`src/rtl/traffic_light_ctrl.sv`:
```
// Multi-approach traffic light controller: rotating green phases with demand skipping,
// min/max green timing, yellow and all-red clearance, and a flashing-yellow night mode.
module traffic_light_ctrl #(
  parameter int NUM_DIR   = 4,
  parameter int PH_W      = 2,
  parameter int CNT_W     = 8,
  parameter int GREEN_MIN = 10,
  parameter int GREEN_MAX = 30,
  parameter int YELLOW_T  = 3,
  parameter int ALLRED_T  = 1
) (
  input  logic                   clk,
  input  logic                   rst,
  input  logic                   tick,
  input  logic [NUM_DIR-1:0]     T,
  input  logic                   flash_en,
  output logic [2*NUM_DIR-1:0]   L,
  output logic [3:0]             S,
  output logic [PH_W-1:0]        phase,
  output logic [CNT_W-1:0]       timer
);

  localparam logic [3:0] ST_GREEN  = 4'b0001;
  localparam logic [3:0] ST_YELLOW = 4'b0010;
  localparam logic [3:0] ST_ALLRED = 4'b0100;
  localparam logic [3:0] ST_FLASH  = 4'b1000;

  localparam logic [CNT_W:0] LEN_GMIN = (CNT_W+1)'(GREEN_MIN);
  localparam logic [CNT_W:0] LEN_GMAX = (CNT_W+1)'(GREEN_MAX);
  localparam logic [CNT_W:0] LEN_Y    = (CNT_W+1)'(YELLOW_T);
  localparam logic [CNT_W:0] LEN_AR   = (CNT_W+1)'(ALLRED_T);
  localparam logic [CNT_W-1:0] REST_MAX = CNT_W'(GREEN_MAX - 1);

  logic                 blink;
  logic [CNT_W:0]       timer_inc;
  logic                 other;
  logic [PH_W-1:0]      next_phase;
  logic [NUM_DIR-1:0]   phase_mask;
  logic [2*NUM_DIR-1:0] rot_wide;
  logic [NUM_DIR-1:0]   rot;
  int                   offset;
  int                   sum;

  // Widened increment so the done comparison can never wrap.
  assign timer_inc  = {1'b0, timer} + {{CNT_W{1'b0}}, 1'b1};
  assign phase_mask = {{(NUM_DIR-1){1'b0}}, 1'b1} << phase;
  assign other      = |(T & ~phase_mask);

  // Rotate demand so rot[k] is approach phase+k; smallest demanded k >= 1 wins.
  always_comb begin
    rot_wide = {T, T} >> phase;
    rot      = rot_wide[NUM_DIR-1:0];
    offset   = 1;
    for (int k = NUM_DIR - 1; k >= 1; k--) begin
      if (rot[k]) offset = k;
      else        offset = offset;
    end
    sum = int'(phase) + offset;
    if (sum >= NUM_DIR) sum = sum - NUM_DIR;
    else                sum = sum;
    next_phase = PH_W'(sum);
  end

  // Interval sequencing; every transition is qualified by tick.
  always_ff @(posedge clk) begin
    if (rst) begin
      S     <= ST_GREEN;
      phase <= '0;
      timer <= '0;
      blink <= 1'b0;
    end else if (tick) begin
      case (S)
        ST_GREEN: begin
          if (flash_en) begin
            S     <= ST_YELLOW;
            timer <= '0;
          end else if (!other) begin
            timer <= (timer_inc >= LEN_GMAX) ? REST_MAX : timer_inc[CNT_W-1:0];
          end else if (timer_inc >= LEN_GMAX) begin
            S     <= ST_YELLOW;
            timer <= '0;
          end else if ((timer_inc >= LEN_GMIN) && !T[phase]) begin
            S     <= ST_YELLOW;
            timer <= '0;
          end else begin
            timer <= timer_inc[CNT_W-1:0];
          end
        end
        ST_YELLOW: begin
          if (timer_inc >= LEN_Y) begin
            S     <= ST_ALLRED;
            timer <= '0;
          end else begin
            timer <= timer_inc[CNT_W-1:0];
          end
        end
        ST_ALLRED: begin
          if (timer_inc >= LEN_AR) begin
            timer <= '0;
            if (flash_en) begin
              S     <= ST_FLASH;
              blink <= 1'b1;
            end else begin
              S     <= ST_GREEN;
              phase <= next_phase;
            end
          end else begin
            timer <= timer_inc[CNT_W-1:0];
          end
        end
        ST_FLASH: begin
          blink <= ~blink;
          timer <= '0;
          if (!flash_en) S <= ST_ALLRED;
        end
        default: begin
          S     <= ST_GREEN;
          phase <= '0;
          timer <= '0;
          blink <= 1'b0;
        end
      endcase
    end
  end

  // Lamp decode from the registered state.
  always_comb begin
    L = '1;
    case (S)
      ST_GREEN: begin
        for (int i = 0; i < NUM_DIR; i++)
          L[2*i +: 2] = (PH_W'(i) == phase) ? 2'b00 : 2'b10;
      end
      ST_YELLOW: begin
        for (int i = 0; i < NUM_DIR; i++)
          L[2*i +: 2] = (PH_W'(i) == phase) ? 2'b01 : 2'b10;
      end
      ST_ALLRED: begin
        for (int i = 0; i < NUM_DIR; i++) L[2*i +: 2] = 2'b10;
      end
      ST_FLASH: begin
        for (int i = 0; i < NUM_DIR; i++) L[2*i +: 2] = blink ? 2'b01 : 2'b11;
      end
      default: begin
        for (int i = 0; i < NUM_DIR; i++) L[2*i +: 2] = 2'b10;
      end
    endcase
  end

endmodule

```
`config.mk`:
```
export PLATFORM = ihp-sg13g2
export DESIGN_NAME = traffic_light_ctrl
export DESIGN_NICKNAME = d
export VERILOG_FILES = /design/src/rtl/traffic_light_ctrl.sv
export SDC_FILE = /design/constraint.sdc
export NUM_CORES = 1
export LEC_CHECK = 0
export ABC_CLOCK_PERIOD_IN_PS = 1600
export BUFFER_PORTS_ARGS = -buffer_cell sg13g2_buf_2
export CAP_MARGIN = 5
export CORE_AREA = 24 24 87 90
export CTS_BUF_LIST = sg13g2_buf_8
export DETAILED_ROUTE_END_ITERATION = 8
export DIE_AREA = 0 0 111 114
export MAX_ROUTING_LAYER = Metal4
export PLACE_DENSITY = 0.75
export SLEW_MARGIN = 10
export SYNTH_ARGS = -nofsm -noshare
export SYNTH_HDL_FRONTEND = slang
export SYNTH_SLANG_ARGS = --single-unit
```
`constraint.sdc`:
```
create_clock -name clk -period 1.6 [get_ports clk]
set_input_delay 0.32 -clock clk [delete_from_list [all_inputs] [get_ports clk]]
set_output_delay 0.32 -clock clk [all_outputs]
set_load 0.1 [all_outputs]
```
Word-level counts from Yosys, hierarchy flattened
Cells that the tools add are included.
{"block": "op_classes", "muxes": 39, "bitwise_logic": 5, "addsub": 3, "reduce_logical": 9, "shift": 2, "n_eq_ne": 14, "magnitude_cmp": 6}
{"op": "2-to-1 mux 32 bit", "count": 2}
{"op": "2-to-1 mux 8 bit", "count": 7}
{"op": "case mux 8 bit (3 select lines)", "count": 2}
{"op": "adder 3 x 32 -> 32 bit", "count": 1}
{"op": ">= comparator 32 x 4 -> 1 bit, second input constant", "count": 1}
{"op": "2-to-1 mux 4 bit", "count": 8}
{"op": "2-to-1 mux 2 bit", "count": 13}
{"op": "case mux 4 bit (4 select lines)", "count": 1}
{"op": "!= test 2 bit, second input constant", "count": 5}
{"op": "adder 8 x 1 -> 9 bit, second input constant", "count": 1}
{"op": ">= comparator 9 x 1 -> 1 bit, second input constant", "count": 1}
{"op": ">= comparator 9 x 2 -> 1 bit, second input constant", "count": 1}
{"op": ">= comparator 9 x 4 -> 1 bit, second input constant", "count": 1}
{"op": ">= comparator 9 x 5 -> 1 bit, second input constant", "count": 1}
{"op": "AND reduction 4 bit", "count": 2}
{"op": "right shift 8 x 2 -> 4 bit", "count": 1}
{"op": "AND reduction 6 bit", "count": 1}
{"op": "bitwise AND 4 bit", "count": 1}
{"op": "equality test 2 bit, first input constant", "count": 2}
{"op": "equality test 4 x 1 -> 1 bit, second input constant", "count": 1}
{"op": "equality test 4 x 2 -> 1 bit, second input constant", "count": 1}
{"op": "equality test 4 x 3 -> 1 bit, second input constant", "count": 1}
{"op": "equality test 4 bit, second input constant", "count": 1}
{"op": "!= test 4 bit, second input constant", "count": 1}
{"op": "other kinds (17)", "count": 21}
{"block": "word_totals", "input_bits": 8, "elab_cells": 82, "reg_bits": 15}

Depth between registers and ports, before layout
Gate-level depths: netlist (run 1).
{"block": "logic_depth", "word_depth": 10, "ltp_mapped": 7, "ltp_nobuf": 6}

Worst setup path before layout (run 1)
No wires, ideal clock.
{"block": "synth_path", "path_type": "register -> output", "from": "register S[1]", "to": "output L[1]", "path_stages_with_launch": 6, "slack_ps": -500, "path_buffers": 2, "arrival_ps": 1780, "cell_sequence": "dfrbpq_1 buf_1 xor2_1 nand3_1 buf_1 o21ai_1"}
{"block": "synth_between", "elab_chain_cells": 2, "word_cells_on_any_way": 4, "classes_between": "eq/ne: 3; mux: 1"}
{"element": "start: declaration", "line": "18", "text": "output logic [3:0] S,"}
{"element": "start signal: assignment", "line": "67", "text": "S <= ST_GREEN;"}
{"element": "start signal: assignment", "line": "75", "text": "S <= ST_YELLOW;"}
{"element": "start signal: assignment", "line": "80", "text": "S <= ST_YELLOW;"}
{"element": "equality test 4 bit, or another cell as far along", "line": "129", "text": "case (S)"}
{"element": "case mux 8 bit (3 select lines) *", "line": "129"}
{"element": "end: declaration", "line": "17", "text": "output logic [2*NUM_DIR-1:0] L,"}
Every way passes the cells marked *; elsewhere a longest branch is shown, timed or not.

Worst setup path in the final report (run 1)
{"block": "layout_path", "from": "register S[2]", "to": "output L[4]"}
Same word-level chain as after synthesis.

==> impl_metrics.ini, run 1 <==
[status]
status = finished, final reports clean

[floorplan]
ioPinCount = 30
die_h_um = 114
start_util_pct = 53.8
taps = 0
rows = 16
die-area_mm2 = 0.0127
die_x_um = 111
coreArea_mm2 = 0.00380

[clock_tree]
cts_hold_buf = 0
path_clk_slew_ps = 30
htreeDepth = 1
cts.sinks = 12
cts_tree = done
clock_path_buffers = 2
cts-root-buf = buf_8
numCtsBuffers = 3
clk_latency_ps = 130
post_cts_resized = 0

[min_path]
worstHoldStart = blink
hold_path.class = reg2reg
min_path_cells = 2
holdPathEnd = blink

[drt]
avgRoutedWirePerCell_um = 23.2
wl_metal2_um = 2360
via_count = 1247
dr.pass1.iters = 4
metal3_length_um = 2030
drc = 0
wl_um = 4640
vias_per_cell = 6.24
metal4_length_um = 247
ant_nets = 0
drtIter0Drc = 164

[grt]
grt_pass1_vias = 1161
track_usage_pct = 7.11
grt.overflow.total = 0
grt_pass1_wl_um = 7210
grt_max_degree = 9
antenna_found_initial = 0

[synthesis]
synth-seq-cells = 12
synth_cell_types = 32
synthCells = 158
synthSimpleGateAreaFrac_pct = 38.8
synth_comb_area_leader = simple AND/OR/NAND/NOR gates
synthXorXnorAreaFrac_pct = 0.709
syn_area_mm2 = 0.00205
synth_mux_area_share_pct = 3.72
synth_compound_area_share_pct = 16.5
synth.yosys.seq_area_share_pct = 28.7
syn_avg_cell_area_um2 = 13.0
synth_warnings = 1

[sta]
rsz0062_at_grt = no
finClkSkew_ps = 1.42
fin_crit_ps = 1480
fmax_mhz = 674
tightest_slew_ps = 291
finalSetupTns_ps = 0
drv_fanout = 0
slew_headroom_pct = 88.4
slew_violations = 0
hold_viol = 0
hold_ws_ps = 318
period_share_pct = 92.7
finalSetupViolations = 0

[power_and_ir_drop]
ir_drop_mv = 2.43
p_total_uw = 994
leakage_uw = 0.0957
p_per_area_mw_per_mm2 = 416

[final_layout]
antenna_cells = 0
stdcell_area_mm2 = 0.00239
drive_gt1_share_pct = 21.5
num-nets-final = 209
syn_to_final_growth_pct = 16.8

[worst_setup_path]
cp.required_ps = 1280
critPathMaxStageDelay_ps = 260
crit_family = simple AND/OR/NAND/NOR gates
cp-end-kind = primary output
crit_path_max_fanout = 6
crit_type = reg2out
path_buf_inv = 1
r2r_end = S[2]
cp_slowest_cell = nand3_1
ff2ff_path_depth = 6
arrival_ps = 1160
start_kind = flip-flop
rr_startpoint = timer[1]
path_cells = nor2_1 -> nand3_1 -> nand2b_1 -> nand2_1 -> buf_2
reg2reg_setup_slack_ps = 210

[placement]
gp_congestion = 0.645
dp_hpwl_um = 3710
portBuffers = 26
dpl_cell_area_mm2 = 0.00230

[job]
maxCapViolations = 0
worst max-delay path by stage:
| stage | to | from | slack, ps | cells after the start |
|---|---|---|---|---|
| after CTS | L[7] | S[0] | 40 | 5 |
| after detailed placement | S[2] | T[0] | 70 | 7 |
| after floorplan | L[1] | S[1] | -210 | 5 |
| final | L[4] | S[2] | 120 | 5 |
| after global routing | L[4] | S[2] | 30 | 5 |
| after global placement | S[2] | T[0] | 170 | 7 |
per-layer routing:
metal / global-route usage, % / up-vias / part of all wire [%]
Metal1: - / 630 / -
Metal2: 13.5 / 575 / 51
Metal3: 7.30 / 42 / 44
Metal4: 0.463 / 0 / 5.3
Metal5: - / - / 0
repair_timing:
| action | CTS | global route |
|---|---|---|
| setup endpoints to repair | 0 | 4 |
| endpoints found under the hold margin | 0 | 0 |
| setup buffers | 0 | 2 |
synth_stat cells:
| master | n | area share, % |
|---|---|---|
| dfrbpq_1 | 12 | 29 |
| or4_1 | 2 | 1.4 |
| nand3b_1 | 4 | 2.5 |
| nand2_1 | 8 | 2.8 |
| nor3_1 | 6 | 2.7 |
| mux2_1 | 1 | 0.89 |
| or3_1 | 4 | 2.5 |
| tiehi | 1 | 0.35 |
| and3_1 | 2 | 1.2 |
| mux2_2 | 1 | 0.98 |
| mux4_1 | 1 | 1.9 |
| a221oi_1 | 5 | 3.5 |
| nand4_1 | 4 | 2.1 |
| or2_2 | 2 | 1.1 |
| a21oi_1 | 7 | 3.1 |
| or2_1 | 3 | 1.3 |
| nand3_1 | 10 | 4.4 |
| and4_2 | 1 | 0.80 |
| xor2_1 | 1 | 0.71 |
| or4_2 | 1 | 0.80 |
| buf_1 | 7 | 2.5 |
| nor2b_1 | 4 | 1.8 |
| nand2b_1 | 10 | 4.4 |
| nor4_1 | 3 | 1.6 |
| tielo | 1 | 0.35 |
| inv_1 | 9 | 2.4 |
| nor2_1 | 17 | 6.0 |
| and2_1 | 3 | 1.3 |
| o21ai_1 | 18 | 8.0 |
| a21o_1 | 3 | 1.9 |
| buf_8 | 4 | 4.6 |
| buf_2 | 3 | 1.3 |
layout make-up:
cell class | count | area, um^2
multi-input combinational | 121 | 1220
timing repair buffer | 39 | 336
fill | 225 | 1410
clock buffer | 3 | 70.8
inverter | 9 | 49.0
sequential | 12 | 599
clock inverter | 1 | 5.44
tie | 15 | 109
through the flow:
step | cells | utilization (%) | setup slack [ps]
5_1_grt | 200 | 62.9 | 29.4
4_1_cts | 198 | 62.4 | 43.5
2_1_floorplan | 171 | - | -215
3_5_place_dp | 194 | 60.4 | 69.0
3_3_place_gp | 194 | 60.4 | 167
6_report | 200 | 62.9 | 117
power breakdown:
part	switching (uW)	internal [uW]	total (uW)
sequential	9.87	422	432
clock	76.0	140	216
combinational	258	87.6	346
cell usage in the layout, fill, tap and decap left out:
cell type	instances
a21o_1	3
a21oi_1	7
a221oi_1	5
and2_1	3
and3_1	2
and4_2	1
buf_1	10
buf_2	29
buf_8	3
dfrbpq_1	6
dfrbpq_2	6
inv_1	10
mux2_1	1
mux2_2	1
mux4_1	1
nand2_1	8
nand2b_1	10
nand3_1	10
nand3b_1	4
nand4_1	4
nor2_1	17
nor2b_1	4
nor3_1	6
nor4_1	3
o21ai_1	18
or2_1	3
or2_2	2
or3_1	4
or4_1	2
or4_2	1
tiehi	12
tielo	3
xor2_1	1
tightest hold or removal path, cell delays in order, from the launching register on:
cell	delay [ps]
dfrbpq_1	190
nand2_1	40
a21oi_1	60
kinds of logic after synthesis:
kind of cell / after synthesis
AO/OA/AOI/OAI: 33
XOR/XNOR: 1
buffers and inverters: 23
flip-flops: 12
multiplexers: 3
other: 2
AND/OR/NAND/NOR: 84
state kept, by name, indices dropped and copies added, names as in the netlist:
signal,count
blink,1
phase,2
timer,5
S,4
Power figures use the tool's default switching activity.
==> run 2: changes to the inputs <==
==> constraint.sdc (replaced) <==
create_clock -name clk -period 1.6 [get_ports clk]
set_input_delay 0.16 -clock clk [delete_from_list [all_inputs] [get_ports clk]]
set_output_delay 0.16 -clock clk [all_outputs]
set_load 0.1 [all_outputs]
==> impl_metrics.ini, run 2 (synthesis results as in run 1) <==
[status]
status = finished, final reports clean

[final_layout]
top_regs = timer (5), S (4), phase (2)
multi_input_area_mm2 = 0.00122
stdcell_area_mm2 = 0.00237
syn_to_final_growth_pct = 16.0
drive_gt1_share_pct = 20.7
register_area_um2 = 599
largest-register = timer
layout_commonest_cell = buf_2
fill_cells = 226
antenna_cells = 0
fin_util_pct = 62.4
mostFrequentLayoutCells = buf_2, o21ai_1, nor2_1
largest_register_ffs = 5
num-nets-final = 207

[clock_tree]
numCtsBuffers = 3
clk_latency_ps = 130
path_clk_slew_ps = 30
cts_setup_buffers = 0
post_cts_resized = 0
htreeDepth = 1
clock_path_buffers = 2
cts.sinks = 12
cts-root-buf = buf_8
cts_tree = done
cts_hold_buf = 0

[placement]
dpl_cell_area_mm2 = 0.00230
portBuffers = 26
gp_congestion = 0.636
dp_slack_ps = 206
dp_hpwl_um = 3730

[sta]
worst_slack_ps = 184
fmax_mhz = 706
slew_headroom_pct = 89.1
hold_ws_ps = 212
drv_fanout = 0
fin_crit_ps = 1420
tightest_slew_ps = 273
finalSetupViolations = 0
finClkSkew_ps = 0.966
hold_viol = 0
finalSetupTns_ps = 0
period_share_pct = 88.5
rsz0062_at_grt = no
slew_violations = 0

[worst_setup_path]
cp-end-kind = primary output
arrival_ps = 1260
reg2reg_setup_slack_ps = 220
crit_type = reg2out
start_kind = flip-flop
crit_path_max_fanout = 7
cp.required_ps = 1440

[drt]
ant_nets = 0
dr.pass1.iters = 4
avgRoutedWirePerCell_um = 22.9
drtIter0Drc = 142
metal3_length_um = 1910
dr.max_layer_used = Metal4
wl_metal2_um = 2530
metal4_length_um = 84
vias_per_cell = 5.98
wl_um = 4530
drc = 0
via_count = 1185

[power_and_ir_drop]
comb_power_share_pct = 33.8
leakage_uw = 0.0981
swShare_pct = 34.6
p_per_area_mw_per_mm2 = 414
ir_drop_mv = 3.35
pwr-share-seq_pct = 44.1
p_clk_share_pct = 22.0
p_switching_uw = 340
p_int_uw = 642

[job]
maxCapViolations = 0

[floorplan]
start_util_pct = 53.8
taps = 0
ioPinCount = 30
rows = 16
die_x_um = 111
die-area_mm2 = 0.0127
coreArea_mm2 = 0.00380
die_h_um = 114

[grt]
grt_pass1_vias = 1160
antenna_found_initial = 0
grt.overflow.total = 0
grt_pass1_wl_um = 7410
grt_max_degree = 9
track_usage_pct = 7.17

[min_path]
hold_path.class = in2reg
-- run 2: cell types whose count changed in the layout (fill, tap and decap cells not counted), sizes merged --
cell,previous run,this run
buf,42,40
-- run 2: per-stage QoR --
step / std cells / power (uW)
2_1_floorplan: 171 / 720
3_3_place_gp: 194 / 762
3_5_place_dp: 194 / 769
4_1_cts: 198 / 987
5_1_grt: 198 / 1030
6_report: 198 / 983
-- run 2: layout make-up --
cell class,count,share of cell area [%]
Tie cell,15,4.59
Clock buffer,3,2.98
Clock inverter,1,0.229
Multi-Input combinational cell,121,51.5
Sequential cell,12,25.2
Inverter,9,2.06
Timing Repair Buffer,37,13.4
-- run 2: worst max-delay path: stages (launching register included) --
cell,delay [ps]
dfrbpq_2,220
xor2_1,140
nand3_1,270
o21ai_1,190
o21ai_1,90
buf_2,210
-- run 2: per-layer routing --
metal   track usage [%]  vias up
Metal1                -      627
Metal2             14.4      532
Metal3             7.13       26
Metal4                0        0
Metal5                -        -
-- run 2: power by group through the flow --
stage          registers [uW]  logic, uW  clock network (uW)
4_1_cts                   434        332                 221
3_3_place_gp              436        326                   0
3_5_place_dp              438        331                   0
5_1_grt                   435        353                 238
2_1_floorplan             473        247                   0
6_report                  434        332                 216
-- run 2: worst paths after layout --
kind	endpoint	startpoint	depth (start not counted)
hold reg to reg	blink	blink	2
hold / removal	blink	rst	2
setup / recovery	L[5]	S[1]	5
setup reg to reg	timer[2]	phase[0]	7
==> run 3: changes to the inputs <==
--- a/config.mk
+++ b/config.mk
@@ -14,6 +14,7 @@
 export DIE_AREA = 0 0 111 114
 export MAX_ROUTING_LAYER = Metal4
 export PLACE_DENSITY = 0.75
+export RECOVER_POWER = 25
 export SLEW_MARGIN = 10
 export SYNTH_ARGS = -nofsm -noshare
 export SYNTH_HDL_FRONTEND = slang
==> impl_metrics.ini, run 3 (synthesis results as in run 1) <==
[status]
status = finished, final reports clean

[worst_setup_path]
arrival_ps = 1240
crit_path_max_fanout = 7
crit_type = reg2out
start_kind = flip-flop
cp-end-kind = primary output
cp.required_ps = 1440

[final_layout]
mostFrequentLayoutCells = buf_2, o21ai_1, nor2_1, buf_1, tiehi
num-nets-final = 207
largest_register_ffs = 5
antenna_cells = 0
largest-register = timer
fill_cells = 230
syn_to_final_growth_pct = 15.3
top_regs = timer (5), S (4), phase (2)
fin_util_pct = 62.1
final_cell_count_no_fill = 198
layout_commonest_cell = buf_2
drive_gt1_share_pct = 17.2

[drt]
dr.pass1.iters = 4
drc = 0
vias_per_cell = 5.99
ant_nets = 0
drtIter0Drc = 146
metal4_length_um = 113
via_count = 1187
metal3_length_um = 1900
wl_um = 4510
avgRoutedWirePerCell_um = 22.8
wl_metal2_um = 2500

[clock_tree]
cts_hold_buf = 0
post_cts_resized = 0
htreeDepth = 1
cts_setup_buffers = 0
cts-root-buf = buf_8
cts_tree = done
clk_latency_ps = 130
cts.sinks = 12
numCtsBuffers = 3
path_clk_slew_ps = 30
clock_path_buffers = 2

[placement]
gp_congestion = 0.636
dp_slack_ps = 206
dp_hpwl_um = 3730
portBuffers = 26
place_inst = 194

[min_path]
hold_path.class = in2reg

[floorplan]
rows = 16
ioPinCount = 30
die_x_um = 111
start_util_pct = 53.8
coreArea_mm2 = 0.00380
die-area_mm2 = 0.0127
taps = 0
die_h_um = 114

[sta]
tightest_slew_ps = 424
finalSetupViolations = 0
fmax_mhz = 714
rsz0062_at_grt = no
fin_crit_ps = 1400
period_share_pct = 87.6
finClkSkew_ps = 0.667
slew_violations = 0
worst_slack_ps = 199
slew_headroom_pct = 83.1
hold_viol = 0
drv_fanout = 0

[grt]
antenna_found_initial = 0
grt_max_degree = 9
grt_pass1_wl_um = 7410
grt_pass1_vias = 1160
grt.overflow.total = 0
track_usage_pct = 7.17

[power_and_ir_drop]
leakage_uw = 0.0979
ir_drop_mv = 3.33
p_per_area_mw_per_mm2 = 415

[job]
maxCapViolations = 0
==> run 3: cell count changes in the layout (fill, tap and decap cells not counted) <==
| cell | before | now |
|---|---|---|
| buf_2 | 27 | 20 |
| buf_1 | 10 | 17 |
==> run 3: final timing paths <==
kind                   end  cells past startpoint      from  slack [ps]
hold / removal       blink                      2       rst         210
setup reg to reg  timer[2]                      7  phase[0]         220
setup / recovery      L[5]                      5      S[1]         200
hold reg to reg      blink                      2     blink         320
==> run 3: area by class of cell <==
class	count	area [um^2]	area share [%]
Clock inverter	1	5.44	0.231
Sequential cell	12	599	25.4
Clock buffer	3	70.8	3.00
Timing Repair Buffer	37	305	12.9
Inverter	9	49.0	2.08
Multi-Input combinational cell	121	1220	51.8
Tie cell	15	109	4.61
==> run 3: stage by stage <==
step	TNS, ps	power, uW	hold slack [ps]	cell area [um^2]
CTS	0	987	214	2370
floorplan	-165	720	289	2170
finish	0	981	212	2360
global route	0	1030	227	2360
detailed placement	0	769	313	2300
global placement	0	762	304	2300
==> run 3: power breakdown <==
group	switching (uW)	total (uW)	internal [uW]
clock network	76.1	216	140
logic	252	330	78.6
registers	11.6	434	422
total	339	981	641
==> run 3: critical path, stage by stage, from the launching register on <==
cell and delay, ps:
dfrbpq_2 220, xor2_1 130, nand3_1 260, o21ai_1 190, o21ai_1 90, buf_2 210
==> run 3: per-layer routing <==
metal	vias to the layer above	part of all wire [%]	global-route usage, %
Metal5	-	0	-
Metal4	0	2.5	0
Metal2	531	55	14.4
Metal1	627	-	-
Metal3	29	42	7.13
